[src/rtl/unity_rs_encoder_if.sv]
// Stream interface for the RS(N+2,N) encoder: one input symbol stream and one codeword output stream.
// The encoder takes the slave view; the producer/consumer side takes the master view.
interface unity_rs_encoder_if;
    logic       s_valid;
    logic       s_ready;
    logic [7:0] s_data;
    logic       m_valid;
    logic       m_ready;
    logic [7:0] m_data;
    logic       m_last;

    modport master (
        output s_valid, s_data, m_ready,
        input  s_ready, m_valid, m_data, m_last
    );

    modport slave (
        input  s_valid, s_data, m_ready,
        output s_ready, m_valid, m_data, m_last
    );
endinterface

[src/rtl/unity_rs_encoder.sv]
// Systematic GF(2^8) Reed-Solomon encoder, g(x) = (x+1)(x+alpha): passes N_DATA data symbols
// through a single output register, then appends the two LFSR parity symbols.
module unity_rs_encoder #(
    parameter int unsigned N_DATA = 32,
    parameter int unsigned SYM_W  = 8
) (
    input  logic              clk,
    input  logic              rst_n,
    unity_rs_encoder_if.slave bus,
    output logic              busy
);

    localparam int unsigned    CNT_W    = (N_DATA > 1) ? $clog2(N_DATA) : 1;
    localparam logic [SYM_W-1:0] POLY_LOW = SYM_W'('h5F);

    typedef enum logic [1:0] {
        S_IDLE,
        S_DATA,
        S_PAR1,
        S_PAR0
    } state_t;

    // Multiply by alpha: shift, fold x^8 back in as 0x5F.
    function automatic logic [SYM_W-1:0] gf_mul2(input logic [SYM_W-1:0] a);
        return {a[SYM_W-2:0], 1'b0} ^ ({SYM_W{a[SYM_W-1]}} & POLY_LOW);
    endfunction

    function automatic logic [SYM_W-1:0] gf_mul3(input logic [SYM_W-1:0] a);
        return gf_mul2(a) ^ a;
    endfunction

    state_t             r_state;
    logic [CNT_W-1:0]   r_cnt;
    logic [SYM_W-1:0]   r_r1;
    logic [SYM_W-1:0]   r_r0;
    logic               r_m_valid;
    logic               r_m_last;
    logic [SYM_W-1:0]   r_m_data;
    logic               r_busy;

    logic               w_out_free;
    logic               w_in_xfer;
    logic               w_cnt_last;
    logic [SYM_W-1:0]   w_r1_base;
    logic [SYM_W-1:0]   w_r0_base;
    logic [SYM_W-1:0]   w_fb;
    logic [SYM_W-1:0]   w_r1_next;
    logic [SYM_W-1:0]   w_r0_next;

    assign w_out_free  = !r_m_valid || bus.m_ready;
    assign bus.s_ready = rst_n && ((r_state == S_IDLE) || (r_state == S_DATA)) && w_out_free;
    assign w_in_xfer   = bus.s_valid && bus.s_ready;
    assign w_cnt_last  = (r_cnt == CNT_W'(N_DATA - 1));

    // The first symbol of a codeword sees a cleared LFSR regardless of leftover parity.
    assign w_r1_base = (r_state == S_IDLE) ? '0 : r_r1;
    assign w_r0_base = (r_state == S_IDLE) ? '0 : r_r0;
    assign w_fb      = bus.s_data ^ w_r1_base;
    assign w_r1_next = w_r0_base ^ gf_mul3(w_fb);
    assign w_r0_next = gf_mul2(w_fb);

    assign bus.m_valid = r_m_valid;
    assign bus.m_data  = r_m_data;
    assign bus.m_last  = r_m_last;
    assign busy        = r_busy;

    always_ff @(posedge clk) begin
        if (!rst_n) begin
            r_state   <= S_IDLE;
            r_cnt     <= '0;
            r_r1      <= '0;
            r_r0      <= '0;
            r_m_valid <= 1'b0;
            r_m_last  <= 1'b0;
            r_m_data  <= '0;
            r_busy    <= 1'b0;
        end else if (w_in_xfer) begin
            r_r1      <= w_r1_next;
            r_r0      <= w_r0_next;
            r_m_data  <= bus.s_data;
            r_m_valid <= 1'b1;
            r_m_last  <= 1'b0;
            r_busy    <= 1'b1;
            if (w_cnt_last) begin
                r_state <= S_PAR1;
                r_cnt   <= '0;
            end else begin
                r_state <= S_DATA;
                r_cnt   <= r_cnt + CNT_W'(1);
            end
        end else if (w_out_free) begin
            unique case (r_state)
                S_PAR1: begin
                    r_m_data  <= r_r1;
                    r_m_valid <= 1'b1;
                    r_m_last  <= 1'b0;
                    r_state   <= S_PAR0;
                end
                S_PAR0: begin
                    r_m_data  <= r_r0;
                    r_m_valid <= 1'b1;
                    r_m_last  <= 1'b1;
                    r_state   <= S_IDLE;
                    r_busy    <= 1'b0;
                end
                default: begin
                    r_m_valid <= 1'b0;
                    r_m_last  <= 1'b0;
                end
            endcase
        end
    end

endmodule

[src/flat_wrapper.sv]
// flat-port wrapper written by rule: the top's interface ports become plain ports
module unity_rs_encoder_flat 
#(
    parameter int unsigned N_DATA = 32,
    parameter int unsigned SYM_W  = 8
)
  (clk, rst_n, busy, bus_s_valid, bus_s_data, bus_m_ready, bus_s_ready, bus_m_valid, bus_m_data, bus_m_last);
  unity_rs_encoder_if bus_i ();
  input  logic clk;
  input  logic rst_n;
  output logic busy;
  input wire logic [$bits(bus_i.s_valid)-1:0] bus_s_valid;
  input wire logic [$bits(bus_i.s_data)-1:0] bus_s_data;
  input wire logic [$bits(bus_i.m_ready)-1:0] bus_m_ready;
  output wire logic [$bits(bus_i.s_ready)-1:0] bus_s_ready;
  output wire logic [$bits(bus_i.m_valid)-1:0] bus_m_valid;
  output wire logic [$bits(bus_i.m_data)-1:0] bus_m_data;
  output wire logic [$bits(bus_i.m_last)-1:0] bus_m_last;
  assign bus_i.s_valid = bus_s_valid;
  assign bus_i.s_data = bus_s_data;
  assign bus_i.m_ready = bus_m_ready;
  assign bus_s_ready = bus_i.s_ready;
  assign bus_m_valid = bus_i.m_valid;
  assign bus_m_data = bus_i.m_data;
  assign bus_m_last = bus_i.m_last;
  unity_rs_encoder #(.N_DATA(N_DATA), .SYM_W(SYM_W)) u_core (.clk(clk), .rst_n(rst_n), .bus(bus_i), .busy(busy));
endmodule
[config.mk]
export PLATFORM = ihp-sg13g2
export DESIGN_NAME = unity_rs_encoder_flat
export DESIGN_NICKNAME = d
export VERILOG_FILES = /design/src/rtl/unity_rs_encoder_if.sv /design/src/rtl/unity_rs_encoder.sv /design/src/flat_wrapper.sv
export SDC_FILE = /design/constraint.sdc
export NUM_CORES = 1
export LEC_CHECK = 0
export ABC_CLOCK_PERIOD_IN_PS = 1700
export BUFFER_PORTS_ARGS = -buffer_cell sg13g2_buf_2
export CORE_MARGIN = 25
export CORE_UTILIZATION = 45
export DETAILED_ROUTE_END_ITERATION = 8
export PLACE_DENSITY = 0.73
export SLEW_MARGIN = 20
export SYNTH_ARGS = -nofsm -noshare
export SYNTH_HDL_FRONTEND = slang
export SYNTH_SLANG_ARGS = --single-unit
export TNS_END_PERCENT = 10
[constraint.sdc]
create_clock -name clk -period 1.7 [get_ports clk]
set_input_delay 0.085 -clock clk [delete_from_list [all_inputs] [get_ports clk]]
set_output_delay 0.085 -clock clk [all_outputs]
set_load 0.005 [all_outputs]
======== Yosys cells after proc, flatten, opt, wreduce, memory -nomap -nowiden ========
Index checks and enable logic that the tools add are counted.
operators by class
  bitwise logic cells ..................... 5
  muxes and demuxes ....................... 17
  shift-type cells ........................ 0
  order comparisons ....................... 0
  add/sub/neg operators ................... 1
  equality and inequality tests ........... 4
  reduce and logical (&&, ||, !) cells .... 14
  div/mod/pow operators ................... 0
  multiply operators ...................... 0
operators with widths
  cell                                                              count
  8-bit two-way mux                                                 4
  8-bit XOR                                                         3
  8-bit case mux with 2 select lines                                1
  8-bit by 7-bit XOR with 8-bit output                              1
  1-bit two-way mux                                                 7
  2-bit two-way mux                                                 3
  5-bit by 1-bit adder with 5-bit output (second input constant)    1
  5-bit == test (second input constant)                             1
  5-bit two-way mux                                                 1
  2-bit == test (second input constant)                             2
  2-bit case mux with 2 select lines                                1
  2-bit AND reduction                                               2
  2-bit nonzero test                                                2
  2-bit OR reduction                                                2
  1-bit logical AND                                                 3
  3-bit nonzero test                                                1
  2-bit by 1-bit == test with 1-bit output (second input constant)  1
  2-bit logical NOT                                                 1
  1-bit logical OR                                                  2
  1-bit logical NOT                                                 1
  1-bit inverter                                                    1
storage, ports and cells
  memories ................................ 0
  bits in writable memories ............... 0
  latch bits .............................. 0
  bits in read-only memories .............. 0
  flip-flop bits (word level) ............. 34
  logic and storage cells ................. 49

======== Depth between registers and ports, before layout ========
Gate-level depths: netlist of run 1.
  depth after elaboration ................. 7
  depth in mapped cells ................... 7
  gate-level depth less buffers ........... 5

======== Worst setup path before layout of run 1 ========
Ideal clock, no wire load.
  kind .................................... reg-to-reg
  start point ............................. register u_core.r_m_valid, in the netlist u_core.bus.m_valid
  end point ............................... register u_core.r_m_data[0], in the netlist u_core.bus.m_data[0]
  buffers on the path ..................... 2
  path slack .............................. 0.738 ns
  period minus slack after synthesis ...... 0.962 ns
  arrival ................................. 0.838 ns
  library setup time ...................... 0.124 ns
  data required time ...................... 1.576 ns
  cell stages (with the launch flop) ...... 7
  cell sequence ........................... dfrbpq_1 > nor2b_1 > buf_4 > nor3_2 > buf_2 > a221oi_1 > a21oi_1
on the way
  longest elaborated chain between the ends .. 6
ends and longest elaborated chain
  element                                                                    line                     source
  start: declaration                                                         unity_rs_encoder.sv:36   logic r_m_valid;
  start signal: assignment                                                   unity_rs_encoder.sv:73   r_m_valid <= 1'b0;
  start signal: assignment                                                   unity_rs_encoder.sv:81   r_m_valid <= 1'b1;
  start signal: assignment                                                   unity_rs_encoder.sv:95   r_m_valid <= 1'b1;
  1-bit logical NOT *                                                        unity_rs_encoder.sv:50   assign w_out_free = !r_m_valid || bus.m_ready;
  1-bit logical OR *                                                         unity_rs_encoder.sv:50
  1-bit logical AND                                                          unity_rs_encoder.sv:51   assign bus.s_ready = rst_n && ((r_state == S_IDLE) || (r_state == S_DATA)) && w_out_free;
  1-bit logical AND                                                          unity_rs_encoder.sv:52   assign w_in_xfer = bus.s_valid && bus.s_ready;
  3-bit nonzero test (no line) / 2-bit nonzero test (equally long branches)  --
  2-bit AND reduction (no line)                                              --
  end signal: assignment                                                     unity_rs_encoder.sv:80   r_m_data <= bus.s_data;
  end signal: assignment                                                     unity_rs_encoder.sv:94   r_m_data <= r_r1;
  end signal: assignment                                                     unity_rs_encoder.sv:100  r_m_data <= r_r0;
  end: declaration                                                           unity_rs_encoder.sv:38   logic [SYM_W-1:0] r_m_data;
Every way passes the cells marked *; elsewhere a longest branch is shown, timed or not.
A chain may end at the register's enable or synchronous reset.

======== Final worst setup path of run 1 ========
  start point ............................. register u_core.r_m_valid, in the netlist u_core.bus.m_valid
  end point ............................... register u_core.r_r0[1]
on the way
  longest elaborated chain between the ends .. 4
ends and longest elaborated chain
  element                 line                    source
  1-bit logical NOT       unity_rs_encoder.sv:50
  1-bit logical OR        unity_rs_encoder.sv:50
  1-bit logical AND       unity_rs_encoder.sv:51
  1-bit logical AND       unity_rs_encoder.sv:52
  end signal: assignment  unity_rs_encoder.sv:79  r_r0 <= w_r0_next;
  end: declaration        unity_rs_encoder.sv:35  logic [SYM_W-1:0] r_r0;
No other way between the ends.

==> results of run 1 <==
## final timing paths
| path | slack (ns) | end | depth (start not counted) |
|---|---|---|---|
| hold reg to reg | 0.31 | u_core.busy$_SDFFE_PN0P_ | 2 |
| hold / removal | 0.08 | u_core.bus.m_data[7]$_SDFFE_PN0P_ | 3 |
| setup reg to reg | 0.49 | u_core.r_r0[1]$_SDFFE_PN0P_ | 6 |
| setup / recovery | 0.49 | u_core.r_r0[1]$_SDFFE_PN0P_ | 6 |
## where the power goes
group / switching (mW) / internal [mW]
registers: 0.0376 / 1.15
clock network: 0.205 / 0.204
logic: 0.121 / 0.0989
## kinds of logic after synthesis
group,Yosys count,synth area share
AND/OR/NAND/NOR,74,0.1725
flip-flops,34,0.4615
other,1,0.002011
AO/OA/AOI/OAI,49,0.1357
XOR/XNOR,46,0.1850
buffers and inverters,19,0.04324
## layout make-up
class	count	area (µm²)	share of cell area
clock buffer	9	130.6	0.03106
clock inverter	6	32.66	0.007765
inverter	2	10.89	0.002588
multi-input combinational	169	1780	0.4232
sequential	34	1666	0.3960
tie	34	246.8	0.05867
timing repair buffer	41	339.3	0.08067
## synth_stat cells
cell type,instances
dfrbpq_1,34
xnor2_1,33
o21ai_1,27
nor2_1,24
nand3_1,17
nand2_1,14
a21oi_1,13
xor2_1,13
a221oi_1,8
buf_1,8
buf_2,8
and2_1,4
nand4_1,3
nor3_1,3
inv_1,2
nor2b_1,2
or2_1,2
a22oi_1,1
buf_4,1
nand2_2,1
nand2b_1,1
nor2_2,1
nor3_2,1
or3_1,1
tiehi,1
## per-layer routing
layer | track usage | wire, µm
Metal5 | 0 | 0
Metal4 | 0 | 143
Metal3 | 0.07287 | 2721
Metal2 | 0.1182 | 3529
## worst max-delay path: cells and delay by family, from the launching register on
kind | cells | cell delay, ns
AND/OR/NAND/NOR | 3 | 0.52
flip-flops | 1 | 0.18
buffers and inverters | 2 | 0.31
AO/OA/AOI/OAI | 1 | 0.06
## flip-flops by register name, summed over array words and instances, names as in the netlist
name                cells
u_core.bus.m_valid      1
u_core.r_cnt            5
u_core.busy             1
u_core.r_state          2
u_core.r_r1             8
u_core.r_r0             8
u_core.bus.m_data       8
u_core.bus.m_last       1
## through the flow
step / cell area, µm² / setup slack, ns / cells / hold slack (ns)
CTS: 4206 / 0.4656 / 295 / 0.06310
global route: 4206 / 0.3793 / 295 / 0.06129
global placement: 4042 / 0.5387 / 280 / 0.2916
detailed placement: 4042 / 0.4801 / 280 / 0.2965
finish: 4206 / 0.4929 / 295 / 0.07571
floorplan: 3848 / 0.7377 / 256 / 0.2110
==> summary.txt, run 1 <==
Outcome
  – Status: finished, final reports clean

STA
  – Fmax: a little over 0.8 GHz
  – Max-fanout violation count: 0
  – Setup-failing EPs final: 0
  – Clk_skew: between 0.006 and 0.007 ns
  – Final Slew Violations: 0
  – Final hold vios: 0
  – Worst-Margin Slew: 0.2645 ns
  – Sum Neg Setup Slack: 0 ns
  – Unrepaired setup endpoints after global routing: no
  – Tcrit/Tclk final: 0.7100
  – Max-slew headroom: 0.8945
  – Tmin final: between 1 and 1.5 ns

Synthesis
  – Sequential share of the synthesized area: 0.4615
  – Mean Syn Cell Area: about 16 µm²
  – Area leader, netlist: dfrbpq_1
  – Area contributors post-synth: dfrbpq_1 46%, xnor2_1 13%, o21ai_1 6.8%, xor2_1 5.2%, nor2_1 4.8%
  – Yosys cell types: 25
  – Syn Std Cell Area: around 0.0036 mm²
  – Synth Register Bits: 34
  – Top cell type's share of synthesized area: 0.4615
  – Post-Syn Instances: about 220
  – Ys Warns: 1

Setup path
  – Origin of the critical flop-to-flop path: u_core.bus.m_valid$_SDFFE_PN0P_
  – Worst Path Max Fanout: 8
  – Crit path kind: reg2reg
  – CP required: roughly 1.8 ns
  – Crit path DAT: roughly 1.3 ns
  – Setup crit start kind: register
  – CP Launch Point: u_core.bus.m_valid$_SDFFE_PN0P_
  – CP cell instances: nor2b_1 -> or3_1 -> buf_1 -> buf_1 -> nand3_1 -> o21ai_1
  – Setup crit end kind: register
  – CP max stage delay: between 0.2 and 0.25 ns
  – Worst path slowest cell: or3_1
  – Cell mode on critical path: buf_1

Global routing
  – Antenna violations before repair: 0
  – GRT overflow: 0
  – Largest net degree at the start of global routing: 9
  – Total GRT Usage: 0.04648
  – First-pass GRT wire length: 9986 µm
  – Vias in the first global route: roughly 1600

Power
  – Total power draw: 1.822 mW
  – Cell Pwr Density: about 430 mW/mm²
  – Max VDD drop: ~3.2 mV
  – Pleak: about 230 nW

Routing
  – DR pass1 iterations: 4
  – Vias/cell: about 5.4
  – Routed Antenna Nets: 0
  – DR iter-0 viols: 83
  – Residual DRC: 0
  – DR vias: roughly 1600
  – WL/cell: roughly 22 µm
  – Drt total wl: between 6000 and 7000 µm

Floorplanning
  – Die area: approximately 0.019 mm²
  – Tap Cells: 0
  – Core outline area: just under 0.008 mm²
  – Starting density of the core: 0.4675
  – Die span in x: 139.6 µm
  – Ports: 24
  – Die H: around 140 µm
  – # rows: 23

Final layout
  – Most frequent cells in the layout: 34 x dfrbpq_1, 34 x tiehi, 33 x xnor2_1
  – Final nets: 303
  – Synth-to-Final Area Change: 16.54%
  – Filler Cell Count: approximately 460
  – Final Util: 0.5448
  – Antenna fix cells: 0
  – Share of cells above drive strength 1: 0.1186

CTS
  – Clock sink total: 34
  – H-tree depth: 3
  – Root Driver: buf_4
  – Post-CTS Resized: 0
  – CTS Buf Count: 9
  – Post-CTS setup buffer count: 0
  – Worst skew pair latency: 0.23 ns
  – Reg clk slew, reported paths: around 0.04 ns
  – Longest Clk Path Bufs: 2
  – CTS tree: built
  – CTS Hold Bufs: 0

Placed design
  – GP Congestion: ~0.47
  – Number of port buffers: 23
  – Hpwl dp: about 4900 µm

Job
  – Max-cap violation count: 0

Min path
  – Worst hold path type: in2reg
  – Worst hold start: rst_n
(Power assumes the default switching activity.)
==> inputs of run 2 (changes only) <==
--- a/config.mk
+++ b/config.mk
@@ -5,12 +5,13 @@
 export SDC_FILE = /design/constraint.sdc
 export NUM_CORES = 1
 export LEC_CHECK = 0
-export ABC_CLOCK_PERIOD_IN_PS = 1700
+export ABC_AREA = 1
+export ABC_CLOCK_PERIOD_IN_PS = 1000
 export BUFFER_PORTS_ARGS = -buffer_cell sg13g2_buf_2
 export CORE_MARGIN = 25
 export CORE_UTILIZATION = 45
 export DETAILED_ROUTE_END_ITERATION = 8
-export PLACE_DENSITY = 0.73
+export PLACE_DENSITY = 0.75
 export SLEW_MARGIN = 20
 export SYNTH_ARGS = -nofsm -noshare
 export SYNTH_HDL_FRONTEND = slang
==> constraint.sdc (replaced) <==
create_clock -name clk -period 1 [get_ports clk]
set_input_delay 0.05 -clock clk [delete_from_list [all_inputs] [get_ports clk]]
set_output_delay 0.05 -clock clk [all_outputs]
set_load 0.005 [all_outputs]
==> run 2 against run 1 <==
Against the previous run: the flow now finishes with violations (negative setup slack); utilization grew 7.6 points; total power grew 95%; global-route usage grew 0.99 points; via count grew 45%; critical path depth increased by 5; non-clock buffer count rose by 57; count of clock-buffer cells in the layout unchanged; highest routed layer unchanged; clock skew fell by 0.0023 ns; sequential power is 74% higher; synthesized cell count rose by 41%; critical path type unchanged; fmax grew 4.9%.
==> summary.txt, run 2 <==
Outcome
  – Status: finished, violations left
  – Violated checks: negative setup slack

Job
  – Max-cap violation count: 0

Synthesis
  – Post-Syn Instances: ~320
  – Synth Register Bits: 34
  – Area leader, netlist: dfrbpq_1
  – Top cell type's share of synthesized area: 0.4082
  – Syn Std Cell Area: between 0.004 and 0.005 mm²
  – Yosys cell types: 23
  – Most instantiated cells after synthesis: 81 x nand2_1, 36 x o21ai_1, 34 x dfrbpq_1, 25 x inv_1, 25 x nor2_1
  – Mean Syn Cell Area: about 13 µm²
  – Sequential share of the synthesized area: 0.4082
  – Top FF cell, synth: dfrbpq_1
  – Most common cell in the netlist: nand2_1
  – Ys Warns: 1
  – Area contributors post-synth: dfrbpq_1 41%, nand2_1 14%, o21ai_1 8.0%, xnor2_1 6.8%, nor2b_1 5.1%

Global routing
  – Largest net degree at the start of global routing: 9
  – Antenna violations before repair: 0
  – GRT overflow: 0
  – First-pass GRT wire length: 13680 µm
  – Vias in the first global route: 2328
  – Total GRT Usage: 0.05636

Final layout
  – Share of cells above drive strength 1: 0.1840
  – Final Util: 0.6212
  – Filler Cell Count: 488
  – Post-Layout Cell Count: between 400 and 500
  – Commonest non-fill, non-tap cell in the layout: nand2_1
  – Synth-to-Final Area Change: 30.59%
  – Most frequent cells in the layout: 76 x nand2_1, 56 x buf_1, 36 x o21ai_1
  – Final nets: around 460
  – Antenna fix cells: 0
  – Post-Layout Inst Area: roughly 0.0053 mm²

Power
  – Switch Pwr: slightly above 0.8 mW
  – Pint: between 2 and 3 mW
  – Sequential share of power: 0.582
  – Sw Ratio: 0.2314
  – Pleak: 227.3 nW
  – Clock share of power: 0.196
  – Comb pwr share: 0.223
  – Max VDD drop: around 4.6 mV
  – Cell Pwr Density: between 600 and 700 mW/mm²
  – Total power draw: 3.559 mW

Floorplanning
  – Ports: 24
  – # rows: 24
  – Tap Cells: 0
  – Starting density of the core: 0.4757
  – Die area: around 0.021 mm²
  – Die H: about 150 µm
  – Die span in x: roughly 150 µm
  – Core outline area: 0.008578 mm²

STA
  – Tcrit/Tclk final: 1.151
  – Max-slew headroom: 0.9264
  – Setup ws final: -0.1512 ns
  – Tmin final: roughly 1.2 ns
  – Sum Neg Setup Slack: -3.094 ns
  – Max-fanout violation count: 0
  – Clk_skew: between 0.003 and 0.004 ns
  – Worst-Margin Slew: about 0.18 ns
  – Setup-failing EPs final: 31
  – Unrepaired setup endpoints after global routing: yes
  – Fmax: 0.8687 GHz
  – Final Slew Violations: 0
  – Hold slack: just over 0.09 ns
  – Final hold vios: 0

Min path
  – Hold Path Sink: u_core.bus.m_valid$_SDFFE_PN0P_
  – Hold depth: 5
  – Worst hold start: bus_m_ready
  – Worst hold path type: in2reg

Setup path
  – Crit path buf inv count: 5
  – Origin of the critical flop-to-flop path: u_core.r_state[1]$_SDFFE_PN0P_
  – CP required: about 1.1 ns
  – Setup crit end kind: register
  – Setup crit start kind: register
  – CP max stage delay: ~0.2 ns
  – Reg2Reg Capture Point: u_core.bus.m_data[7]$_SDFFE_PN0P_
  – Crit path DAT: ~1.3 ns
  – CP cell instances: buf_2 -> inv_2 -> nand3_1 -> buf_1 -> inv_2 -> nand2_2 -> a21oi_2 -> buf_2 -> nand2_2 -> a21oi_2 -> nor2_1
  – Worst R2R Path Depth: 11
  – Worst path slowest cell: dfrbpq_2
  – Flop2flop setup slack: -0.15 ns
  – Worst Path Max Fanout: 4
  – CP delay by family, top: buffers and inverters
  – Crit path kind: reg2reg

Routing
  – DR iter-0 viols: between 150 and 200
  – Metal4 Routed Length: about 460 µm
  – Drt total wl: ~8400 µm
  – DR vias: ~2300
  – Routed Antenna Nets: 0
  – Vias/cell: a little over 5
  – Post-route Metal2 wirelength: 4439 µm
  – WL/cell: 18.73 µm
  – DR pass1 iterations: 4
  – Top layer in use: Metal4
  – Residual DRC: 0
  – WL Metal3: ~3600 µm

CTS
  – Clock sink total: 34
  – Worst skew pair latency: ~0.23 ns
  – CTS Hold Bufs: 0
  – CTS tree: built
  – Reg clk slew, reported paths: around 0.040 ns
  – CTS Buf Count: 9
  – Longest Clk Path Bufs: 2
  – H-tree depth: 3
  – Root Driver: buf_4

Placed design
  – Placed Area: approximately 0.0050 mm²
  – Placed cells: 430
  – GP Congestion: approximately 0.47
  – Place WS: -0.2310 ns
  – Hpwl dp: ~6600 µm
  – Number of port buffers: 23
-- run 2: cell families after synthesis --
kind of cell,count (synthesis),synth area share
buffers and inverters,38,0.06803
AND/OR/NAND/NOR,165,0.3233
other,1,0.001779
flip-flops,34,0.4082
AO/OA/AOI/OAI,58,0.1312
XOR/XNOR,19,0.06759
-- run 2: cell type report --
class / instances / area, µm² / share of cell area
tie cells: 34 / 246.8 / 0.04631
inverters: 28 / 159.7 / 0.02996
flip-flops and latches: 34 / 1669 / 0.3132
multi-input cells: 242 / 2208 / 0.4144
repair buffers: 98 / 881.8 / 0.1655
clock buffers: 9 / 130.6 / 0.02451
clock inverters: 6 / 32.66 / 0.006129
-- run 2: routing by layer --
| metal | GRT usage | up-vias |
|---|---|---|
| Metal3 | 0.08526 | 72 |
| Metal4 | 0.004475 | 0 |
| Metal1 | - | 1263 |
| Metal2 | 0.1428 | 962 |
| Metal5 | 0 | - |
-- run 2: worst max-delay path by stage --
| stage | slack [ns] | start | cells past startpoint | endpoint |
|---|---|---|---|---|
| after global placement | -0.16 | u_core.r_state[1]$_SDFFE_PN0P_ | 9 | u_core.r_r1[4]$_SDFFE_PN0P_ |
| after detailed placement | -0.23 | u_core.r_state[1]$_SDFFE_PN0P_ | 9 | u_core.r_r1[4]$_SDFFE_PN0P_ |
| final | -0.15 | u_core.r_state[1]$_SDFFE_PN0P_ | 11 | u_core.bus.m_data[7]$_SDFFE_PN0P_ |
| after CTS | -0.15 | u_core.r_state[1]$_SDFFE_PN0P_ | 11 | u_core.bus.m_data[7]$_SDFFE_PN0P_ |
| after floorplan | -0.006 | u_core.r_state[1]$_SDFFE_PN0P_ | 9 | u_core.r_r1[4]$_SDFFE_PN0P_ |
| after global routing | -0.23 | u_core.r_state[1]$_SDFFE_PN0P_ | 8 | u_core.bus.m_data[2]$_SDFFE_PN0P_ |
-- run 2: timing repair --
item                       in CTS  in global routing
setup endpoints to repair      32                 33
resized for setup              22                  5
setup buffers                   7                  0
pin swaps                      10                  2
-- run 2: worst min-delay path, delay by kind of cell --
| kind | cells | cell delay (ns) |
|---|---|---|
| buf+inv | 3 | 0.15 |
| compound gates | 1 | 0.05 |
| simple gates | 1 | 0.03 |
-- run 2: power by group through the flow --
stage                     clock network (mW)  logic [mW]  registers (mW)
after global placement                     0       0.688            2.09
final                                  0.697       0.792            2.07
after detailed placement                   0       0.707            2.09
after global routing                   0.786       0.885            2.08
after floorplan                            0       0.468            2.08
after CTS                              0.723       0.785            2.07
